File: src/rtl/fetch_stage_if.sv
// Fetch-stage bus bundle: PC handshake, instruction-memory port, decode control and IF/ID outputs.
// master = fetch stage, slave = surrounding pipeline / memory.
interface fetch_stage_if;
   logic [31:0] pc;
   logic        pcHold;
   logic        imemReq;
   logic [31:0] imemAddr;
   logic        imemAck;
   logic [31:0] imemData;
   logic        stall;
   logic        flush;
   logic [31:0] instrOut;
   logic [31:0] pcPlus4Out;
   logic        instrValid;
   logic        alignErr;
   logic        timeout;

   modport master (
      input  pc, imemAck, imemData, stall, flush,
      output pcHold, imemReq, imemAddr, instrOut, pcPlus4Out, instrValid, alignErr, timeout
   );

   modport slave (
      output pc, imemAck, imemData, stall, flush,
      input  pcHold, imemReq, imemAddr, instrOut, pcPlus4Out, instrValid, alignErr, timeout
   );
endinterface

File: src/rtl/fetch_stage.sv
// Instruction fetch stage: issues imem reads, loads the IF/ID register, and parks one
// fetched word in a hold buffer when decode stalls. Sticky alignment and timeout flags.
module fetch_stage #(
   parameter logic [31:0] NOP_INSTR = 32'h0000_0000,
   parameter int unsigned MAX_WAIT  = 8
) (
   input logic           clk,
   input logic           rst,
   fetch_stage_if.master fif
);
   localparam int unsigned XLEN  = 32;
   localparam int unsigned CNT_W = 8;
   localparam logic [CNT_W-1:0] CNT_MAX  = '1;
   localparam logic [CNT_W-1:0] WAIT_LIM = CNT_W'(MAX_WAIT);

   typedef enum logic [1:0] {
      IDLE  = 2'd0,
      FETCH = 2'd1,
      FULL  = 2'd2
   } state_t;

   state_t            state_q;
   logic [XLEN-1:0]   instr_q;
   logic [XLEN-1:0]   pc4_q;
   logic              valid_q;
   logic              align_err_q;
   logic              timeout_q;
   logic [CNT_W-1:0]  wait_cnt_q;
   logic [XLEN-1:0]   hold_instr_q;
   logic [XLEN-1:0]   hold_pc4_q;

   logic              req_c;
   logic              hold_c;
   logic              ack_c;
   logic [CNT_W-1:0]  cnt_inc_c;
   logic [XLEN-1:0]   pc_plus4_c;

   // Request and PC-hold decode; flush releases the PC so it can take the redirect.
   always_comb begin
      req_c  = 1'b0;
      hold_c = 1'b1;
      if (!rst) begin
         case (state_q)
            FETCH: begin
               req_c  = (fif.pc[1:0] == 2'b00) && !align_err_q;
               hold_c = !(req_c && fif.imemAck && !fif.stall);
            end
            FULL:    hold_c = fif.stall;
            default: hold_c = 1'b1;
         endcase
         if (fif.flush) hold_c = 1'b0;
      end
   end

   assign ack_c      = req_c && fif.imemAck;
   assign cnt_inc_c  = (wait_cnt_q == CNT_MAX) ? CNT_MAX : wait_cnt_q + CNT_W'(1);
   assign pc_plus4_c = fif.pc + XLEN'(4);

   always_ff @(posedge clk) begin
      if (rst) begin
         state_q      <= IDLE;
         instr_q      <= NOP_INSTR;
         pc4_q        <= '0;
         valid_q      <= 1'b0;
         align_err_q  <= 1'b0;
         timeout_q    <= 1'b0;
         wait_cnt_q   <= '0;
         hold_instr_q <= '0;
         hold_pc4_q   <= '0;
      end else begin
         if (fif.flush) begin
            instr_q    <= NOP_INSTR;
            pc4_q      <= '0;
            valid_q    <= 1'b0;
            wait_cnt_q <= '0;
            state_q    <= FETCH;
         end else begin
            case (state_q)
               IDLE: begin
                  wait_cnt_q <= '0;
                  state_q    <= FETCH;
               end
               FETCH: begin
                  if (ack_c) begin
                     wait_cnt_q <= '0;
                     if (fif.stall) begin
                        hold_instr_q <= fif.imemData;
                        hold_pc4_q   <= pc_plus4_c;
                        state_q      <= FULL;
                     end else begin
                        instr_q <= fif.imemData;
                        pc4_q   <= pc_plus4_c;
                        valid_q <= 1'b1;
                     end
                  end else if (req_c) begin
                     wait_cnt_q <= cnt_inc_c;
                     if (cnt_inc_c >= WAIT_LIM) timeout_q <= 1'b1;
                  end
               end
               FULL: begin
                  if (!fif.stall) begin
                     instr_q    <= hold_instr_q;
                     pc4_q      <= hold_pc4_q;
                     valid_q    <= 1'b1;
                     wait_cnt_q <= '0;
                     state_q    <= FETCH;
                  end
               end
               default: state_q <= IDLE;
            endcase
         end
         // A misaligned PC presented while fetching latches the error until reset.
         if (state_q == FETCH && fif.pc[1:0] != 2'b00) align_err_q <= 1'b1;
      end
   end

   assign fif.pcHold     = hold_c;
   assign fif.imemReq    = req_c;
   assign fif.imemAddr   = fif.pc;
   assign fif.instrOut   = instr_q;
   assign fif.pcPlus4Out = pc4_q;
   assign fif.instrValid = valid_q;
   assign fif.alignErr   = align_err_q;
   assign fif.timeout    = timeout_q;

endmodule

File: src/flat_wrapper.sv
// flat-port wrapper written by rule: the top's interface ports become plain ports
module fetch_stage_flat 
#(
   parameter logic [31:0] NOP_INSTR = 32'h0000_0000,
   parameter int unsigned MAX_WAIT  = 8
)
  (clk, rst, fif_pc, fif_imemAck, fif_imemData, fif_stall, fif_flush, fif_pcHold, fif_imemReq, fif_imemAddr, fif_instrOut, fif_pcPlus4Out, fif_instrValid, fif_alignErr, fif_timeout);
  fetch_stage_if fif_i ();
  input logic clk;
  input logic rst;
  input wire logic [$bits(fif_i.pc)-1:0] fif_pc;
  input wire logic [$bits(fif_i.imemAck)-1:0] fif_imemAck;
  input wire logic [$bits(fif_i.imemData)-1:0] fif_imemData;
  input wire logic [$bits(fif_i.stall)-1:0] fif_stall;
  input wire logic [$bits(fif_i.flush)-1:0] fif_flush;
  output wire logic [$bits(fif_i.pcHold)-1:0] fif_pcHold;
  output wire logic [$bits(fif_i.imemReq)-1:0] fif_imemReq;
  output wire logic [$bits(fif_i.imemAddr)-1:0] fif_imemAddr;
  output wire logic [$bits(fif_i.instrOut)-1:0] fif_instrOut;
  output wire logic [$bits(fif_i.pcPlus4Out)-1:0] fif_pcPlus4Out;
  output wire logic [$bits(fif_i.instrValid)-1:0] fif_instrValid;
  output wire logic [$bits(fif_i.alignErr)-1:0] fif_alignErr;
  output wire logic [$bits(fif_i.timeout)-1:0] fif_timeout;
  assign fif_i.pc = fif_pc;
  assign fif_i.imemAck = fif_imemAck;
  assign fif_i.imemData = fif_imemData;
  assign fif_i.stall = fif_stall;
  assign fif_i.flush = fif_flush;
  assign fif_pcHold = fif_i.pcHold;
  assign fif_imemReq = fif_i.imemReq;
  assign fif_imemAddr = fif_i.imemAddr;
  assign fif_instrOut = fif_i.instrOut;
  assign fif_pcPlus4Out = fif_i.pcPlus4Out;
  assign fif_instrValid = fif_i.instrValid;
  assign fif_alignErr = fif_i.alignErr;
  assign fif_timeout = fif_i.timeout;
  fetch_stage #(.NOP_INSTR(NOP_INSTR), .MAX_WAIT(MAX_WAIT)) u_core (.clk(clk), .rst(rst), .fif(fif_i));
endmodule
File: config.mk
export PLATFORM = ihp-sg13g2
export DESIGN_NAME = fetch_stage_flat
export DESIGN_NICKNAME = d
export VERILOG_FILES = /design/src/rtl/fetch_stage_if.sv /design/src/rtl/fetch_stage.sv /design/src/flat_wrapper.sv
export SDC_FILE = /design/constraint.sdc
export NUM_CORES = 1
export LEC_CHECK = 0
export BUFFER_PORTS_ARGS = -buffer_cell sg13g2_buf_2
export CAP_MARGIN = 30
export CORE_AREA = 35 35 202 205
export CTS_CLUSTER_SIZE = 6
export DETAILED_ROUTE_END_ITERATION = 6
export DIE_AREA = 0 0 237 240
export HOLD_SLACK_MARGIN = 0.12
export PLACE_DENSITY = 0.81
export SYNTH_ARGS = -nofsm -noshare
export SYNTH_HDL_FRONTEND = slang
export SYNTH_SLANG_ARGS = --single-unit
File: constraint.sdc
create_clock -name clk -period 1.13 [get_ports clk]
set_input_delay 0.113 -clock clk [delete_from_list [all_inputs] [get_ports clk]]
set_output_delay 0.113 -clock clk [all_outputs]
set_load 0.01 [all_outputs]
# Word-level counts from Yosys, hierarchy flattened
# Index checks and enable logic that the tools add are counted.
[op_classes]
addsub = 2
n_lt_le_gt_ge = 1
eq_ne = 11
muxes = 26
bitwise_logic = 2
n_reduce_logical = 21
[ops]
columns = ["op", "count"]
rows = [
  ["two-way mux 32 bit", 6],
  ["one-hot mux 32 bit (2 select lines)", 2],
  ["adder 32 x 3 -> 32 bit (second input constant)", 1],
  ["two-way mux 8 bit", 4],
  ["one-hot mux 8 bit (3 select lines)", 1],
  ["AND reduction 3 bit", 3],
  ["adder 8 x 1 -> 8 bit (second input constant)", 1],
  ["equality test 8 bit (second input constant)", 1],
  [">= comparator 8 x 4 -> 1 bit (second input constant)", 1],
  ["AND reduction 4 bit", 2],
  ["two-way mux 1 bit", 7],
  ["two-way mux 2 bit", 3],
  ["!= test 2 bit (second input constant)", 3],
  ["!= test 3 bit (second input constant)", 2],
  ["one-hot mux 2 bit (3 select lines)", 1],
  ["logical AND 1 bit", 5],
  ["AND reduction 5 bit", 1],
  ["zero test 2 bit", 2],
  ["one-hot mux 1 bit (2 select lines)", 2],
  ["nonzero test 2 bit", 2],
  ["zero test 1 bit", 3],
  ["!= test 3 x 1 -> 1 bit (second input constant)", 1],
  ["!= test 3 x 2 -> 1 bit (second input constant)", 1],
  ["nonzero test 3 bit", 1],
  ["6 further kinds", 7],
]
[word_totals]
ff_bits = 141
inputBits = 69
out_inout_bits = 101
word_cells = 73

# Logic depth before layout (Yosys ltp)
# Gate-level depths: netlist (run 1).
[depth]
ltp_word = 8
mapped_depth = 9
depth_no_buf = 5

# Least setup slack after synthesis (run 1)
# No wires, ideal clock.
[synth_timing]
kind = "input to register"
startpoint = "in fif_pc[2]"
endpoint = "reg u_core.pc4_q[28] (netlist: u_core.fif.pcPlus4Out[28])"
setup_time_ns = 0.127
t_arrival_ns = 1.090
t_required_ns = 1.003
setup_slack_ns = -0.087
cell_stages = 7
n_path_buf = 2
path_cell_list = "buf_8 > nand4_1 > buf_2 > or4_1 > nor4_2 > mux2_1 > o21ai_1"
[synth_via]
elab_chain_len = 4
[synth_rtl]
columns = ["item", "line", "text"]
rows = [
  ["start, declared", "flat_wrapper.sv:11", "input wire logic [$bits(fif_i.pc)-1:0] fif_pc;"],
  ["adder 32 x 3 -> 32 bit", "fetch_stage.sv:57", "assign pc_plus4_c = fif.pc + XLEN'(4);"],
  ["two-way mux 32 bit", "fetch_stage.sv:86", "if (fif.stall) begin"],
  ["two-way mux 32 bit", "fetch_stage.sv:84", "if (ack_c) begin"],
  ["one-hot mux 32 bit (2 select lines)", "fetch_stage.sv:78", "case (state_q)"],
  ["end signal, assigned", "fetch_stage.sv:92", "pc4_q <= pc_plus4_c;"],
  ["end signal, assigned", "fetch_stage.sv:103", "pc4_q <= hold_pc4_q;"],
  ["end, declared", "fetch_stage.sv:24", "logic [XLEN-1:0] pc4_q;"],
]
# No other way between the ends. The select of a mux whose other input is x is not followed.
# A chain may end at the register's enable or synchronous reset.

# Worst setup path after layout (run 1)
[layout_timing]
startpoint = "reg u_core.align_err_q (netlist: u_core.fif.alignErr)"
endpoint = "reg u_core.hold_instr_q[19]"
[layout_via]
elab_chain_len = 6
[layout_rtl]
columns = ["item", "line", "text"]
rows = [
  ["start, declared", "fetch_stage.sv:26", "logic align_err_q;"],
  ["start signal, assigned", "fetch_stage.sv:65", "align_err_q <= 1'b0;"],
  ["start signal, assigned", "fetch_stage.sv:113", "if (state_q == FETCH && fif.pc[1:0] != 2'b00) align_err_q <= 1'b1;"],
  ["zero test 1 bit", "fetch_stage.sv:45", "req_c = (fif.pc[1:0] == 2'b00) && !align_err_q;"],
  ["logical AND 1 bit", "fetch_stage.sv:45", ""],
  ["two-way mux 1 bit", "fetch_stage.sv:43", "case (state_q)"],
  ["two-way mux 1 bit", "fetch_stage.sv:42", "if (!rst) begin"],
  ["logical AND 1 bit", "fetch_stage.sv:55", "assign ack_c = req_c && fif.imemAck;"],
  ["AND reduction 4 bit (no source line)", "--", ""],
  ["end signal, assigned", "fetch_stage.sv:87", "hold_instr_q <= fif.imemData;"],
  ["end, declared", "fetch_stage.sv:29", "logic [XLEN-1:0] hold_instr_q;"],
]
# No other way between the ends.

==> results of run 1 <==
-- sequential cells by signal, indices dropped and copies added, names as in the netlist --
register / cells
u_core.fif.alignErr: 1
u_core.fif.instrOut: 32
u_core.fif.instrValid: 1
u_core.fif.pcPlus4Out: 32
u_core.fif.timeout: 1
u_core.hold_instr_q: 32
u_core.hold_pc4_q: 32
u_core.state_q: 2
u_core.wait_cnt_q: 8
-- final cells by class --
| class | instances | area share [%] |
|---|---|---|
| clock buffer | 49 | 6.86 |
| clock inverter | 13 | 0.323 |
| inverter | 19 | 0.472 |
| multi-input combinational | 632 | 29.5 |
| sequential | 141 | 31.5 |
| tie | 141 | 4.67 |
| timing repair buffer | 444 | 26.6 |
-- layer usage --
layer / up-vias / global-route usage (%) / share of wire [%] / wire [um]
Metal1: 4097 / - / - / -
Metal2: 4039 / 23.6 / 51 / 22800
Metal3: 505 / 13.7 / 40 / 17800
Metal4: 6 / 0.474 / 9.0 / 4020
Metal5: - / 0 / 0.056 / 25
-- power groups by stage --
stage               sequential [W]  clock [W]  combinational [W]
finish                     0.00680    0.00612           0.000830
detailed placement         0.00685          0           0.000574
floorplan                  0.00685          0           0.000289
global placement           0.00685          0           0.000562
global route               0.00680    0.00641           0.000890
CTS                        0.00680    0.00609           0.000739
-- worst min-delay path: stages --
cell and delay (ns):
buf_2 0.07, buf_1 0.10, xor2_1 0.11, nor2_2 0.06, nor2_1 0.03
-- through the flow --
stage | area (um2) | util [%] | setup WS, ns
after global placement | 17200 | 61.9 | -0.284
after global routing | 21900 | 79.1 | -0.400
final | 21900 | 79.1 | -0.278
after CTS | 21100 | 76.3 | -0.260
after detailed placement | 17200 | 61.9 | -0.288
after floorplan | 14800 | - | -0.0858
-- cell usage in the layout (no fill, tap or decap), drive strengths merged, types with 19 or more instances in the layout --
| master | n |
|---|---|
| nor2 | 81 |
| a21oi | 99 |
| buf | 442 |
| o21ai | 62 |
| a22oi | 35 |
| nand3 | 50 |
| inv | 32 |
| tiehi | 141 |
| dlygate4sd3 | 51 |
| nor3 | 19 |
| dfrbpq | 141 |
| nand2 | 167 |
-- logic make-up after synthesis --
family,Yosys count,synth area share (%)
muxes,8,1.06
and+or+nand+nor,388,23.5
buffers and inverters,128,7.39
other,1,0.0530
xor gates and xnor gates,27,2.86
AOI/OAI and AO/OA,209,14.7
DFF,141,50.4
-- timing repair --
action / in CTS / in global routing
resized for setup: 187 / 97
endpoints found under the setup margin: 128 / 140
pin swaps: 78 / 57
hold buffers: 51 / 0
hold endpoints to repair: 93 / 0
setup buffers: 35 / 28
-- worst min-delay path by stage --
| stage | to | from |
|---|---|---|
| 5_1_grt | u_core.hold_pc4_q[13] | fif_pc[13] |
| 4_1_cts | u_core.hold_pc4_q[12] | fif_pc[12] |
| 3_3_place_gp | u_core.hold_pc4_q[1] | u_core.hold_pc4_q[1] |
| 3_5_place_dp | u_core.hold_pc4_q[1] | u_core.hold_pc4_q[1] |
| 2_1_floorplan | u_core.state_q[0] | fif_flush |
| 6_report | u_core.hold_pc4_q[13] | fif_pc[13] |
==> reports/results.txt, run 1 <==
CP bufs+invs - 5
Min Tclk post-route - 1.41 ns
Final hold vios - 0
Ant. Diodes - 0
Number of global-route vias before repair - 8,181
Crit. End Element - register
Leakage - 595 nW
Die Span Y - 240 um
GP Congestion - 0.575
Finish-stage setup viols - 140
First-pass GRT wire length - 59,800 um
DP Cell Count - 1,278
R2R Setup Slk - -0.28 ns
CP Depth - 10
Antenna violations before repair - 0
# DRC - 0
Die Span X - 237 um
Worst EP arrival - 1.64 ns
Synth top area share - 50.4%
Final worst-path cycle share - 125%
Vias per cell - 6.01
Clk buf depth - 3
Port Buffers - 169
Critical Path RT - 1.36 ns
Critical R2R Capture - u_core.hold_instr_q[19]
CP Launch Type - register
Top-count cell post-synth - nand2_1
Top cells by count, synth - nand2_1, dfrbpq_1, a21oi_1
Well Taps - 0
Overall Power - 0.0138 W
Top_reg_cell synth - dfrbpq_1
Pre-antenna DRT Iters - 5
Failing checks - max-fanout violations, negative setup slack
Clock slew at reported path FFs - 0.03 ns
Cell Pwr Density - 627 nW/um2
Critical path class - register to register
Max incr delay on CP - 0.19 ns
Fmax - 0.710 GHz
Crit path max-delay cell type - dfrbpq_2
MaxCap Viol Count - 0
Root buffer cell - buf_8
Combinational Power Share - 6.0%
CTS tree - done
Tot GR Track Use - 9.21%
Worst skew pair latency - 0.38 ns
Area Growth Syn to Fin - 59.9%
Total Nets Final - 1,497
R2R Path Start - u_core.fif.alignErr
Post-synthesis cell type count - 32
Worst hold path class - primary input to register
Switching Power - 0.00237 W
Crit path max fanout - 6
Core Area - 27,700 um2
Cell Chain, Critical Path - buf_2, or3_1, nor4_2, buf_1, nand3_1, buf_4, buf_16, buf_16, nand2_2, a21oi_2
WHS - 0.146 ns
I/O Pins - 170
Sequential power share - 49.4%
Warnings, synthesis - 1
Seq. cell area - 6910 um2
Routed WL - 44,700 um
Switching share of power - 17.2%
Hold depth - 5
Clock sinks - 141
DP HPWL - 27,900 um
DR WL/cell - 31.0 um
Seq/Total Area, Yosys - 50.4%
Crit path from - u_core.fif.alignErr
Clk pwr share - 44.5%
Initial core utilization - 49.5%
Top cell by count, worst path - buf_16
Syn Area/Cell - 15.2 um2
Final Non-Filler Cells - 1,439
Area leader, netlist - dfrbpq_1
Clock H-tree levels - 5
Max Transition Viols Final - 0
Total negative setup slack - -26.57 ns
Synth area leaders - dfrbpq_1, nand2_1, a21oi_1, nor2_1, buf_1
Slew @ Worst Pin - 0.256 ns
Footprint of the multi-input gates - 6480 um2
Internal Power - 0.0114 W
Worst clock skew - 0.0164 ns
Final worst slack - -0.278 ns
Routed vias - 8,647
RSZ-0062 raised after global routing - yes
Max-fanout violation count - 1
Reg2reg path depth - 10
Slew margin rel. - 89.8%
Max VDD drop - 12.3 mV
Grt ovf - 0
# rows - 44
Pin count of the biggest net entering global routing - 17
Fillcell total - 998
Final ANT Viol Nets - 0
CTS Buf Count - 49
Gate Count Post-Synth - 902
Critical path's top delay family - buffers and inverters
Die area - 56,900 um2
Share of layout cells above drive strength 1 - 35.1%
Worst setup path endpoint - u_core.hold_instr_q[19]
Detailed Route Iter0 Violations - 619
Flops & latches, synth - 141
Netlist Area Pre-Place - 13,700 um2
Outcome - complete, but fails checks
Power figures use the tool's default switching activity.
==> run 2: changes to the inputs <==
--- a/config.mk
+++ b/config.mk
@@ -5,14 +5,15 @@
 export SDC_FILE = /design/constraint.sdc
 export NUM_CORES = 1
 export LEC_CHECK = 0
+export ABC_AREA = 1
 export BUFFER_PORTS_ARGS = -buffer_cell sg13g2_buf_2
 export CAP_MARGIN = 30
-export CORE_AREA = 35 35 202 205
+export CORE_AREA = 35 35 198 201
 export CTS_CLUSTER_SIZE = 6
 export DETAILED_ROUTE_END_ITERATION = 6
-export DIE_AREA = 0 0 237 240
+export DIE_AREA = 0 0 233 236
 export HOLD_SLACK_MARGIN = 0.12
-export PLACE_DENSITY = 0.81
+export PLACE_DENSITY = 0.82
 export SYNTH_ARGS = -nofsm -noshare
 export SYNTH_HDL_FRONTEND = slang
 export SYNTH_SLANG_ARGS = --single-unit
==> reports/results.txt, run 2 <==
Sequential power share - 48.0% (-1.4 points)
CP Launch Type - primary input
Hold_sp - fif_pc[21]
Fmax - 0.719 GHz (+1.2%)
CTS Buf Count - 49 (unchanged)
Final worst-path cycle share - 123% (-1.4 points)
Max Transition Viols Final - 0 (unchanged)
# DRC - 0 (unchanged)
Area leader, netlist - dfrbpq_1
Crit path from - fif_pc[1]
Internal Power - 0.0117 W (+3.1%)
R2R Setup Slk - -0.23 ns (+0.05 ns)
Final ANT Viol Nets - 0 (unchanged)
Max VDD drop - 25.1 mV (+100%)
Clock sinks - 141 (unchanged)
DP HPWL - 26,700 um (-4.4%)
GP Congestion - 0.548 (-4.7%)
Routed length on Metal2 - 23,600 um (+3.4%)
Pin count of the biggest net entering global routing - 17 (unchanged)
Cell Pwr Density - 658 nW/um2 (+4.9%)
Slew margin rel. - 89.8% (about the same)
Seq/Total Area, Yosys - 52.8% (+2.4 points)
Netlist Area Pre-Place - 13,100 um2 (-4.6%)
Fillcell total - 879 (-12%)
R2R Path Start - u_core.fif.alignErr
MaxCap Viol Count - 0 (unchanged)
Worst skew pair latency - 0.37 ns (about the same)
Worst EP arrival - 1.62 ns (-0.02 ns)
Pre-antenna DRT Iters - 5 (unchanged)
Top cells by count, synth - a21oi_1, dfrbpq_1, o21ai_1
I/O Pins - 170 (unchanged)
Top_reg_cell synth - dfrbpq_1
Routed Metal4 length - 4510 um (+12%)
Area Growth Syn to Fin - 66.9%
Dpl ws - -0.519 ns (-0.230 ns)
Worst hold path class - primary input to register
Clock slew at reported path FFs - 0.03 ns (about the same)
CTS tree - done
Switching Power - 0.00262 W (+11%)
Max incr delay on CP - 0.41 ns (+0.22 ns)
Well Taps - 0 (unchanged)
Final Non-Filler Cells - 1,472 (+2.3%)
Most common cell after layout, fill and taps aside - buf_2
Number of global-route vias before repair - 7,920 (-3.2%)
Final hold vios - 0 (unchanged)
Combinational Power Share - 9.0% (+3.0 points)
WHS - 0.151 ns (+0.00521 ns)
DR WL Metal3 - 15,600 um (-13%)
Clock H-tree levels - 5 (unchanged)
Post-synthesis cell type count - 27 (-16%)
Failing checks - max-fanout violations, negative setup slack
Final worst slack - -0.262 ns (+0.0163 ns)
Max-fanout violation count - 1 (unchanged)
DP Cell Count - 1,292 (+1.1%)
Min Tclk post-route - 1.39 ns (-0.0163 ns)
Vias per cell - 5.80 (-3.5%)
Antenna violations before repair - 0 (unchanged)
Die Span X - 233 um (-1.7%)
Root buffer cell - buf_8
Syn Area/Cell - 15.0 um2 (-1.2%)
Total Nets Final - 1,530 (+2.2%)
Clk buf depth - 3 (unchanged)
Most frequent cells in the layout - buf_2, buf_1, a21oi_1, tiehi
Clk pwr share - 43.0% (-1.5 points)
Warnings, synthesis - 1 (unchanged)
Tot GR Track Use - 9.24% (+0.032 points)
Synth area leaders - dfrbpq_1, a21oi_1, o21ai_1, buf_1, inv_1
Hold depth - 6 (+1)
Crit. End Element - register
Worst clock skew - 0.00700 ns (-0.00944 ns)
Finish-stage setup viols - 141 (+0.71%)
Top-count cell post-synth - a21oi_1
Cell Chain, Critical Path - buf_2, dlygate4sd3_1, nor3_2, inv_1, nor3_2, inv_2, nor2_2, nand2_2, inv_8, buf_16, buf_16, o21ai_1, a21oi_1
Critical path class - primary input to register
Slew @ Worst Pin - 0.256 ns (+0.000394 ns)
Ant. Diodes - 0 (unchanged)
Initial core utilization - 49.4% (-0.055 points)
Reg2reg path depth - 11 (+1)
# rows - 43 (-2.3%)
Routed WL - 43,700 um (-2.2%)
Flops & latches, synth - 141 (unchanged)
Die Span Y - 236 um (-1.7%)
Share of layout cells above drive strength 1 - 28.1% (-7.0 points)
Grt ovf - 0 (unchanged)
DR WL/cell - 29.7 um (-4.4%)
Die area - 55,000 um2 (-3.3%)
Routed vias - 8,538 (-1.3%)
Leakage - 540 nW (-9.1%)
Critical Path RT - 1.36 ns (about the same)
Detailed Route Iter0 Violations - 639 (+3.2%)
Switching share of power - 18.3% (+1.1 points)
Core Area - 26,400 um2 (-4.5%)
RSZ-0062 raised after global routing - yes
First-pass GRT wire length - 58,100 um (-2.9%)
Outcome - complete, but fails checks
Crit path max fanout - 8 (+2)
Gate Count Post-Synth - 871 (-3.4%)
Synth top area share - 52.8% (+2.4 points)
Crit path max-delay cell type - dlygate4sd3_1
Port Buffers - 169 (unchanged)
[run 2: cell count changes in the layout (fill, tap and decap cells not counted), sizes merged, moves of 8 or more]
cell / previous run / this run
nand2: 167 / 65
a21oi: 99 / 191
inv: 32 / 113
o21ai: 62 / 136
nand3: 50 / 10
buf: 442 / 481
a22oi: 35 / 0
nor2: 81 / 60
xor2: 16 / 4
nor4: 12 / 1
mux2: 8 / 0
xnor2: 11 / 19
[run 2: logic make-up (layout without fill, tap and decap cells)]
family / count (synthesis) / after routing / synth area share [%]
xor gates and xnor gates: 23 / 23 / 2.55
AOI/OAI and AO/OA: 339 / 339 / 24.1
other: 1 / 141 / 0.0555
DFF: 141 / 141 / 52.8
buffers and inverters: 189 / 650 / 9.12
and+or+nand+nor: 178 / 178 / 11.4
[run 2: final cells by class]
type	instances	area [um2]	share of cell area (%)
tie	141	1020	4.69
clock inverter	13	70.8	0.324
multi-input combinational	540	5270	24.2
clock buffer	49	1500	6.89
timing repair buffer	488	6420	29.4
sequential	141	6920	31.7
inverter	100	610	2.79
[run 2: per-layer routing]
metal	track usage, %	vias up	part of all wire (%)
Metal5	0	-	0.018
Metal4	0.942	2	10
Metal2	25.5	3927	54
Metal3	12.1	553	36
Metal1	-	4056	-
[run 2: power by group through the flow]
stage	logic, W	registers [W]	clock network [W]
after floorplan	0.000408	0.00695	0
after global placement	0.000824	0.00694	0
after detailed placement	0.000844	0.00695	0
after CTS	0.00116	0.00689	0.00609
after global routing	0.00138	0.00690	0.00641
final	0.00129	0.00690	0.00618
[run 2: what timing repair did]
action                                 CTS  global route
hold buffers                            55             1
endpoints found under the hold margin   99             2
setup buffers                           48            25
resized for setup                      135            60
setup endpoints to repair              135           142
pin swaps                               27            31
[run 2: per-stage QoR]
stage	total power (W)	setup TNS [ns]	util [%]	cell area [um2]
after floorplan	0.00736	-9.09	-	14300
after global placement	0.00777	-18.90	64.4	17000
after detailed placement	0.00779	-24.61	64.5	17100
after CTS	0.0141	-8.30	80.0	21200
after global routing	0.0147	-34.44	82.5	21800
final	0.0144	-24.93	82.5	21800
[run 2: final timing paths]
path | end
hold / removal | u_core.hold_pc4_q[21]
setup reg to reg | u_core.hold_pc4_q[18]
setup / recovery | u_core.hold_pc4_q[18]
hold reg to reg | u_core.fif.timeout
[run 2: critical path: cells and delay by family]
family	cells	cell delay, ns
simple gates	4	0.44
buf+inv	7	0.86
compound gates	2	0.17
==> run 3: changes to the inputs <==
--- a/config.mk
+++ b/config.mk
@@ -6,7 +6,7 @@
 export NUM_CORES = 1
 export LEC_CHECK = 0
 export ABC_AREA = 1
-export BUFFER_PORTS_ARGS = -buffer_cell sg13g2_buf_2
+export BUFFER_PORTS_ARGS = -buffer_cell sg13g2_buf_4
 export CAP_MARGIN = 30
 export CORE_AREA = 35 35 198 201
 export CTS_CLUSTER_SIZE = 6
==> reports/results.txt, run 3 (same netlist as run 2, synthesis figures left out) <==
Most frequent cells in the layout - buf_4, buf_1, a21oi_1, tiehi, dfrbpq_1
Pre-antenna DRT Iters - 5 (unchanged)
Detailed Route Iter0 Violations - 731 (+14%)
Overall Power - 0.0146 W (+1.6%)
Routed vias - 8,864 (+3.8%)
Hold_sp - rst
Max incr delay on CP - 0.19 ns (-0.22 ns)
Final ANT Viol Nets - 0 (unchanged)
DP Cell Count - 1,287 (-0.39%)
DR WL/cell - 31.8 um (+7.2%)
Failing checks - max-fanout violations, negative setup slack
DR WL Metal3 - 16,700 um (+6.9%)
CP Launch Type - register
CTS tree - done
Routed length on Metal2 - 24,600 um (+4.4%)
Worst EP arrival - 1.29 ns (-0.33 ns)
Die Span X - 233 um (unchanged)
Max-fanout violation count - 1 (unchanged)
Fmax - 0.712 GHz (-0.91%)
Pin count of the biggest net entering global routing - 17 (unchanged)
Dpl ws - -0.479 ns (+0.0399 ns)
Crit. End Element - output port
Clk buf depth - 3 (unchanged)
Routed Metal4 length - 5440 um (+21%)
WHS - 0.142 ns (-0.00945 ns)
Min Tclk post-route - 1.40 ns (+0.0128 ns)
Grt ovf - 0 (unchanged)
Final worst slack - -0.274 ns (-0.0128 ns)
RSZ-0062 raised after global routing - yes
DP HPWL - 26,700 um (about the same)
CTS Buf Count - 49 (unchanged)
Crit path max-delay cell type - dfrbpq_2
Total Nets Final - 1,528 (-0.13%)
Max Transition Viols Final - 0 (unchanged)
Max VDD drop - 22.1 mV (-12%)
Slew margin rel. - 83.1% (-6.7 points)
Crit path max fanout - 5 (-3)
Antenna violations before repair - 0 (unchanged)
Worst skew pair latency - 0.38 ns (about the same)
Critical Path RT - 1.02 ns (-0.34 ns)
Final Non-Filler Cells - 1,470 (-0.14%)
Clock sinks - 141 (unchanged)
I/O Pins - 170 (unchanged)
Cell Chain, Critical Path - inv_2, nor2_2, buf_2, inv_4, a21oi_2, buf_1, nor2b_2, o21ai_1, buf_4
Ant. Diodes - 0 (unchanged)
Outcome - complete, but fails checks
Die Span Y - 236 um (unchanged)
Final hold vios - 0 (unchanged)
# DRC - 0 (unchanged)
R2R Path Start - u_core.fif.alignErr
Critical path class - register to output port
First-pass GRT wire length - 60,100 um (+3.5%)
# rows - 43 (unchanged)
Finish-stage setup viols - 139 (-1.4%)
Crit path from - u_core.state_q[0]
GP Congestion - 0.555 (+1.2%)
Clock slew at reported path FFs - 0.02 ns (about the same)
Root buffer cell - buf_8
MaxCap Viol Count - 0 (unchanged)
Die area - 55,000 um2 (unchanged)
Core Area - 26,400 um2 (unchanged)
Most common cell after layout, fill and taps aside - buf_4
Well Taps - 0 (unchanged)
Worst clock skew - 0.0109 ns (+0.00388 ns)
Final worst-path cycle share - 124% (+1.1 points)
Cell Pwr Density - 638 nW/um2 (-3.0%)
Slew @ Worst Pin - 0.425 ns (+0.169 ns)
Area Growth Syn to Fin - 74.9%
Worst hold path class - primary input to register
Clock H-tree levels - 5 (unchanged)
Tot GR Track Use - 9.60% (+0.36 points)
Routed WL - 46,800 um (+7.1%)
Vias per cell - 6.03 (+4.0%)
Share of layout cells above drive strength 1 - 27.8% (-0.23 points)
Port Buffers - 169 (unchanged)
Leakage - 506 nW (-6.4%)
Initial core utilization - 49.4% (unchanged)
Number of global-route vias before repair - 8,093 (+2.2%)
Post-Route Utilization - 86.4% (+3.9 points)
==> run 3: worst max-delay path, delay by kind of cell, from the launching register on <==
kind                   cells  cell delay (ns)
AND/OR/NAND/NOR            2             0.19
flip-flops                 1             0.19
AO/OA/AOI/OAI              2             0.17
buffers and inverters      5             0.37
==> run 3: repair_timing <==
item / in CTS / in global routing
setup endpoints to repair: 133 / 143
pin swaps: 20 / 49
hold buffers: 62 / 2
cloned: 0 / 0
resized for setup: 107 / 109
setup buffers: 49 / 34
hold endpoints to repair: 107 / 2
==> run 3: path summary, 6_finish.rpt <==
check,to,slack (ns),cells past startpoint
max reg2reg,u_core.hold_pc4_q[15],-0.26,11
max,fif_pcHold,-0.27,9
min,u_core.fif.timeout,0.14,7
min reg2reg,u_core.fif.timeout,0.29,2
==> run 3: power by group <==
group	internal [W]	switching (W)
clock	0.00423	0.00197
combinational	0.000790	0.000692
sequential	0.00686	0.0000356
total	0.0119	0.00270
==> run 3: per-layer routing <==
metal | share of wire [%] | global-route usage (%) | up-vias
Metal1 | - | - | 4048
Metal2 | 53 | 26.0 | 4169
Metal3 | 36 | 12.8 | 639
Metal4 | 12 | 1.25 | 8
Metal5 | 0.11 | 0 | -
==> run 3: area by class of cell <==
class / instances / area [um2]
flip-flops and latches: 141 / 6910
clock buffers: 49 / 1500
inverters: 100 / 590
repair buffers: 486 / 7500
multi-input cells: 540 / 5260
fillers: 799 / 3590
clock inverters: 13 / 70.8
tie cells: 141 / 1020
==> run 3: stage by stage <==
step | TNS, ns | instance area, um2
after floorplan | -9.09 | 14300
after global placement | -18.43 | 17900
after detailed placement | -21.02 | 17900
after CTS | -9.03 | 21800
after global routing | -35.66 | 22900
final | -24.63 | 22900
